==> config.mk <==
export PLATFORM = asap7
export DESIGN_NAME = stream_serializer_flat
export DESIGN_NICKNAME = d
export VERILOG_FILES = /design/src/rtl/stream_serializer_if.sv /design/src/rtl/stream_serializer.sv /design/src/flat_wrapper.sv
export SDC_FILE = /design/constraint.sdc
export NUM_CORES = 1
export LEC_CHECK = 0
export ABC_AREA = 1
export ABC_CLOCK_PERIOD_IN_PS = 224
export BUFFER_PORTS_ARGS = -buffer_cell BUFx4_ASAP7_75t_R
export CORE_ASPECT_RATIO = 1.5
export CORE_MARGIN = 0.5
export CORE_UTILIZATION = 50
export CORNER = BC
export CTS_CLUSTER_DIAMETER = 40
export CTS_CLUSTER_SIZE = 12
export DETAILED_ROUTE_END_ITERATION = 10
export MAX_ROUTING_LAYER = M5
export PLACE_DENSITY = 0.7
export SYNTH_ARGS = -nofsm -noshare
export SYNTH_HDL_FRONTEND = slang
export SYNTH_SLANG_ARGS = --single-unit
export TNS_END_PERCENT = 1
==> constraint.sdc <==
# times in ps, capacitances in fF
create_clock -name clk -period 224 [get_ports clk]
set_input_delay 11.2 -clock clk [delete_from_list [all_inputs] [get_ports clk]]
set_output_delay 11.2 -clock clk [all_outputs]
set_load 2 [all_outputs]
==> src/rtl/stream_serializer_if.sv <==
// Parallel-word handshake plus serial-line bundle between a word producer and the serializer.
interface stream_serializer_if #(
  parameter int unsigned WIDTH = 11
);
  logic             word_valid;
  logic [WIDTH-1:0] word_data;
  logic             word_ready;
  logic             ser_out;
  logic             ser_valid;
  logic             done;
  logic             busy;

  modport master (
    output word_valid, word_data,
    input  word_ready, ser_out, ser_valid, done, busy
  );

  modport slave (
    input  word_valid, word_data,
    output word_ready, ser_out, ser_valid, done, busy
  );
endinterface

==> src/rtl/stream_serializer.sv <==
// Parallel-to-serial feeder: one holding word plus one shifting word, one bit per clock,
// seamless across back-to-back words.
module stream_serializer #(
  parameter int unsigned WIDTH     = 11,
  parameter bit          MSB_FIRST = 1'b1,
  parameter bit          IDLE_BIT  = 1'b0
) (
  input logic            clk,
  input logic            rst,
  stream_serializer_if.slave bus
);
  localparam int unsigned CW = $clog2(WIDTH);

  typedef enum logic {IDLE, SHIFT} state_t;

  state_t           state, state_d;
  logic [WIDTH-1:0] hold;
  logic [WIDTH-1:0] shreg, shreg_d;
  logic             hold_full, hold_full_d;
  logic [CW-1:0]    cnt, cnt_d;
  logic             ser_out, ser_out_d;
  logic             ser_valid, ser_valid_d;
  logic             done, done_d;
  logic             word_ready;
  logic             accept;
  logic             load;

  assign word_ready = !hold_full && !rst;
  assign accept     = bus.word_valid && word_ready;

  assign bus.word_ready = word_ready;
  assign bus.ser_out    = ser_out;
  assign bus.ser_valid  = ser_valid;
  assign bus.done       = done;
  assign bus.busy       = hold_full || (state == SHIFT);

  // State and datapath registers
  always_ff @(posedge clk or posedge rst) begin
    if (rst) begin
      state     <= IDLE;
      hold      <= '0;
      shreg     <= '0;
      hold_full <= 1'b0;
      cnt       <= '0;
      ser_out   <= IDLE_BIT;
      ser_valid <= 1'b0;
      done      <= 1'b0;
    end else begin
      state     <= state_d;
      shreg     <= shreg_d;
      hold_full <= hold_full_d;
      cnt       <= cnt_d;
      ser_out   <= ser_out_d;
      ser_valid <= ser_valid_d;
      done      <= done_d;
      if (accept) hold <= bus.word_data;
    end
  end

  // Next state; done is raised on the edge that puts the last bit on the line
  always_comb begin
    state_d     = state;
    shreg_d     = shreg;
    hold_full_d = hold_full;
    cnt_d       = cnt;
    ser_out_d   = ser_out;
    ser_valid_d = ser_valid;
    done_d      = 1'b0;
    load        = 1'b0;

    case (state)
      IDLE: begin
        if (hold_full) begin
          load = 1'b1;
        end else begin
          ser_out_d   = IDLE_BIT;
          ser_valid_d = 1'b0;
        end
      end
      SHIFT: begin
        if (cnt != '0) begin
          shreg_d   = MSB_FIRST ? {shreg[WIDTH-2:0], 1'b0} : {1'b0, shreg[WIDTH-1:1]};
          ser_out_d = MSB_FIRST ? shreg[WIDTH-2] : shreg[1];
          cnt_d     = cnt - CW'(1);
          done_d    = (cnt == CW'(1));
        end else if (hold_full) begin
          load = 1'b1;
        end else begin
          state_d     = IDLE;
          ser_valid_d = 1'b0;
          ser_out_d   = IDLE_BIT;
        end
      end
      default: state_d = IDLE;
    endcase

    if (load) begin
      shreg_d     = hold;
      cnt_d       = CW'(WIDTH - 1);
      hold_full_d = 1'b0;
      state_d     = SHIFT;
      ser_valid_d = 1'b1;
      ser_out_d   = MSB_FIRST ? hold[WIDTH-1] : hold[0];
    end

    // word_ready is low whenever load can fire, so these never coincide
    if (accept) hold_full_d = 1'b1;
  end
endmodule

==> src/flat_wrapper.sv <==
// flat-port wrapper written by rule: the top's interface ports become plain ports
module stream_serializer_flat 
#(
  parameter int unsigned WIDTH     = 11,
  parameter bit          MSB_FIRST = 1'b1,
  parameter bit          IDLE_BIT  = 1'b0
)
  (clk, rst, bus_word_valid, bus_word_data, bus_word_ready, bus_ser_out, bus_ser_valid, bus_done, bus_busy);
  stream_serializer_if #(.WIDTH(WIDTH)) bus_i ();
  input logic clk;
  input logic rst;
  input wire logic [$bits(bus_i.word_valid)-1:0] bus_word_valid;
  input wire logic [$bits(bus_i.word_data)-1:0] bus_word_data;
  output wire logic [$bits(bus_i.word_ready)-1:0] bus_word_ready;
  output wire logic [$bits(bus_i.ser_out)-1:0] bus_ser_out;
  output wire logic [$bits(bus_i.ser_valid)-1:0] bus_ser_valid;
  output wire logic [$bits(bus_i.done)-1:0] bus_done;
  output wire logic [$bits(bus_i.busy)-1:0] bus_busy;
  assign bus_i.word_valid = bus_word_valid;
  assign bus_i.word_data = bus_word_data;
  assign bus_word_ready = bus_i.word_ready;
  assign bus_ser_out = bus_i.ser_out;
  assign bus_ser_valid = bus_i.ser_valid;
  assign bus_done = bus_i.done;
  assign bus_busy = bus_i.busy;
  stream_serializer #(.WIDTH(WIDTH), .MSB_FIRST(MSB_FIRST), .IDLE_BIT(IDLE_BIT)) u_core (.clk(clk), .rst(rst), .bus(bus_i));
endmodule
==> reports/qor.json <==
{
  "place": {
    "dpl.cell_count": 255,
    "place_hpwl_um": 244.4,
    "dpl-instance-area_um2": 27.83,
    "gp_congestion": 0.5079,
    "placement.io_buffers": 18
  },
  "layout": {
    "drive_above_1_share_pct": 23.00,
    "final_net_count": 227,
    "post_layout_cell_count": 273,
    "syn_to_final_growth_pct": 27.24,
    "fillCellCount": 235,
    "antenna_cells_inserted": 0,
    "post-route-cell-area_um2": 29.15
  },
  "clock_tree": {
    "path_clk_slew_ps": 20,
    "cts-buffers-inserted": 5,
    "root_buffer_cell": "BUFx2_ASAP7_75t_R",
    "cts-resized-gates": 0,
    "tritoncts_clock_tree": "built",
    "cts_buffer_depth": 2,
    "clk-insertion-delay-late_ps": 36,
    "cts.htree.levels": 2,
    "cts_setup_buffers": 0,
    "clock_sinks": 30
  },
  "route": {
    "drtPass1Iterations": 2,
    "post-route-drc-count": 0,
    "route.antenna.remaining_nets": 0,
    "routed_wirelength_um": 323,
    "viasPerCell": 5.026,
    "initialDrtViolationCount": 39,
    "routed-via-count": 1372,
    "post_drt_wl_per_cell_um": 1.183
  },
  "timing": {
    "finalClockSkew_ps": 2.939,
    "timing.max_slew.rel_slack_pct": 71.12,
    "rsz0062_at_grt": "no",
    "aggregate_negative_setup_slack_ps": 0,
    "worstMarginPinSlew_ps": 92.40,
    "final-setup-viol-count": 0,
    "final_period_minus_worst_setup_slack_ps": 198.6,
    "max_transition_viols_final": 0,
    "timing.final.hold_violations": 0,
    "maxClockFrequency_ghz": 5.034,
    "final_min_period_over_clock_period_pct": 88.68
  },
  "grt": {
    "grt_max_degree": 31,
    "grt_usage_pct": 9.831,
    "overflow": 0,
    "via_count_of_the_first_global_routing_pass": 1403,
    "grt_pass1_wl_um": 587
  },
  "floorplan": {
    "die-width_um": 6.526,
    "floorplan.initialDensity_pct": 51.85,
    "placement_rows": 30,
    "pin_count": 19,
    "fp.dieH_um": 9.289,
    "die_area_um2": 60.62,
    "fp.coreArea_um2": 44.18
  },
  "logic_synthesis": {
    "synth_largest_type_area_fraction_pct": 49.65,
    "synthMostInstantiatedCell": "DFFASRHQNx1_ASAP7_75t_R",
    "synth.cells.most_frequent": "30 x DFFASRHQNx1_ASAP7_75t_R, 29 x NAND3x1_ASAP7_75t_R, 27 x INVx1_ASAP7_75t_R, 14 x NOR2x1_ASAP7_75t_R",
    "ys_seq_elements": 30,
    "syn_inst": 147,
    "async_flop_share_pct": 100.0,
    "ys_seq_area_share_pct": 49.65,
    "yosys_warnings": 1,
    "dominantRegCellSynth": "DFFASRHQNx1_ASAP7_75t_R",
    "yosys.area.top_type": "DFFASRHQNx1_ASAP7_75t_R",
    "synth_area_um2": 22.91,
    "synth.lib_cells_used.distinct": 20,
    "post_synth.cell_area_avg_um2": 0.1558,
    "synth_top_cells_by_area": "DFFASRHQNx1_ASAP7_75t_R 50%, NAND3x1_ASAP7_75t_R 20%, NOR2x1_ASAP7_75t_R 5.3%, INVx1_ASAP7_75t_R 5.2%, AO21x1_ASAP7_75t_R 5.0%"
  },
  "setup_path": {
    "crit_path_top_delay_cell": "DFFASRHQNx1_ASAP7_75t_R",
    "worst-setup-path-type": "flip-flop to flip-flop",
    "buffering_stage_count_on_the_worst_path_with_inverters_included": 1,
    "timing.critical_path.to_type": "flip-flop",
    "worst-r2r-setup-slack_ps": 25,
    "timing.reg2reg.worst_path_depth": 5,
    "end_point_of_the_critical_path": "u_core.shreg[5]$_DFFE_PP0P_",
    "critical_path_fanout_max": 12,
    "worst-endpoint-required_ps": 246,
    "cpLargestDelayFamily": "flip-flops",
    "cp_cell_sequence": "NAND2x1, OAI21x1, BUFx3, NAND3x1, NAND3x1",
    "worst_r2r_startpoint": "u_core.cnt[2]$_DFFE_PP0P_",
    "path_common_cell": "NAND3x1_ASAP7_75t_R",
    "rr_endpoint": "u_core.shreg[5]$_DFFE_PP0P_",
    "levels_on_crit_path": 5,
    "startpoint_type": "flip-flop",
    "critical_path.max_stage_delay_ps": 51,
    "cp-startpoint": "u_core.cnt[2]$_DFFE_PP0P_",
    "critical_path_arrival_ps": 221
  },
  "power_and_ir_drop": {
    "powerDensity_nw_per_um2": 33580,
    "total_leakage_power_nw": 12.91,
    "worst_ir_drop_vdd_mv": 13.42
  },
  "outcome": {
    "outcome": "finished, final reports clean"
  },
  "min_path": {
    "min-delay-path-class": "input pin to flip-flop"
  },
  "run": {
    "max_cap_violations": 0
  }
}
## final cells by class
| cell class | count | area (um^2) | share of cell area (%) |
|---|---|---|---|
| Tie cell | 30 | 1.312 | 4.502 |
| Inverter | 29 | 1.312 | 4.502 |
| Tap cell | 60 | 1.750 | 6.003 |
| Clock buffer | 7 | 0.5103 | 1.751 |
| Multi-Input combinational cell | 81 | 9.579 | 32.87 |
| Sequential cell | 30 | 11.37 | 39.02 |
| Timing Repair Buffer | 36 | 3.310 | 11.36 |
## state kept, by name (all words and copies together), names as in the netlist
signal                cells
u_core.bus.ser_out        1
u_core.hold              11
u_core.state              1
u_core.bus.done           1
u_core.cnt                4
u_core.bus.ser_valid      1
u_core.shreg             10
u_core.hold_full          1
## routing by layer
metal	track usage, %	wire [um]
M2	16.56	123
M3	15.11	170
M4	2.514	17
M5	3.091	11
M6	-	0
M7	-	0
## layout by cell type (no fill, tap or decap), drive strengths merged
cell type | netlist | routed
AND3 | 1 | 1
AND4 | 1 | 1
AO21 | 13 | 13
AOI21 | 1 | 1
BUF | 6 | 43
DFFASRHQN | 30 | 30
INV | 29 | 29
NAND2 | 15 | 15
NAND3 | 29 | 29
NOR2 | 14 | 14
OA21 | 1 | 1
OAI21 | 3 | 3
OAI22 | 2 | 2
OR2 | 1 | 1
TIEHI | 1 | 30
## worst register-to-register path, stage delays in order (launching register included)
cell and delay [ps]:
DFFASRHQNx1_ASAP7_75t_R 51, NAND2x1_ASAP7_75t_R 16, OAI21x1_ASAP7_75t_R 47, BUFx3_ASAP7_75t_R 41, NAND3x1_ASAP7_75t_R 16, NAND3x1_ASAP7_75t_R 15
## where the power goes
group          leakage, nW  switching, W  internal [W]
registers             3.35     0.0000574      0.000310
logic                 9.25      0.000316      0.000191
clock network        0.304     0.0000633     0.0000413
## cells by family after synthesis
family	after synthesis	share of synthesized area (%)
and+or+nand+nor	61	33.10
buffers and inverters	35	8.339
DFF	30	49.65
AOI/OAI and AO/OA	20	8.721
other	1	0.1910
## worst min-delay path by stage
stage,depth (start not counted),start,end
after floorplan,1,bus_word_data[0],u_core.hold[0]$_DFFE_PP0P_
after global placement,2,bus_word_data[4],u_core.hold[4]$_DFFE_PP0P_
after detailed placement,2,bus_word_data[9],u_core.hold[9]$_DFFE_PP0P_
after CTS,3,bus_word_data[2],u_core.hold[2]$_DFFE_PP0P_
after global routing,3,bus_word_data[6],u_core.hold[6]$_DFFE_PP0P_
final,3,bus_word_data[5],u_core.hold[5]$_DFFE_PP0P_
## repair_timing
action | CTS | global route
endpoints found under the hold margin | 11 | 0
hold buffers | 11 | 0
setup endpoints to repair | 0 | 0
## metrics by stage
stage / power (W) / hold slack [ps] / worst slack [ps] / utilization, %
floorplan: 0.0008090 / 14.12 / 61.02 / -
global placement: 0.0008691 / 31.61 / 33.04 / 63.00
detailed placement: 0.0008783 / 31.72 / 29.22 / 63.00
CTS: 0.0009847 / 2.474 / 24.97 / 65.97
global route: 0.001015 / 1.069 / 20.41 / 65.97
finish: 0.0009786 / 3.058 / 25.35 / 65.97
Power figures use the tool's default switching activity.
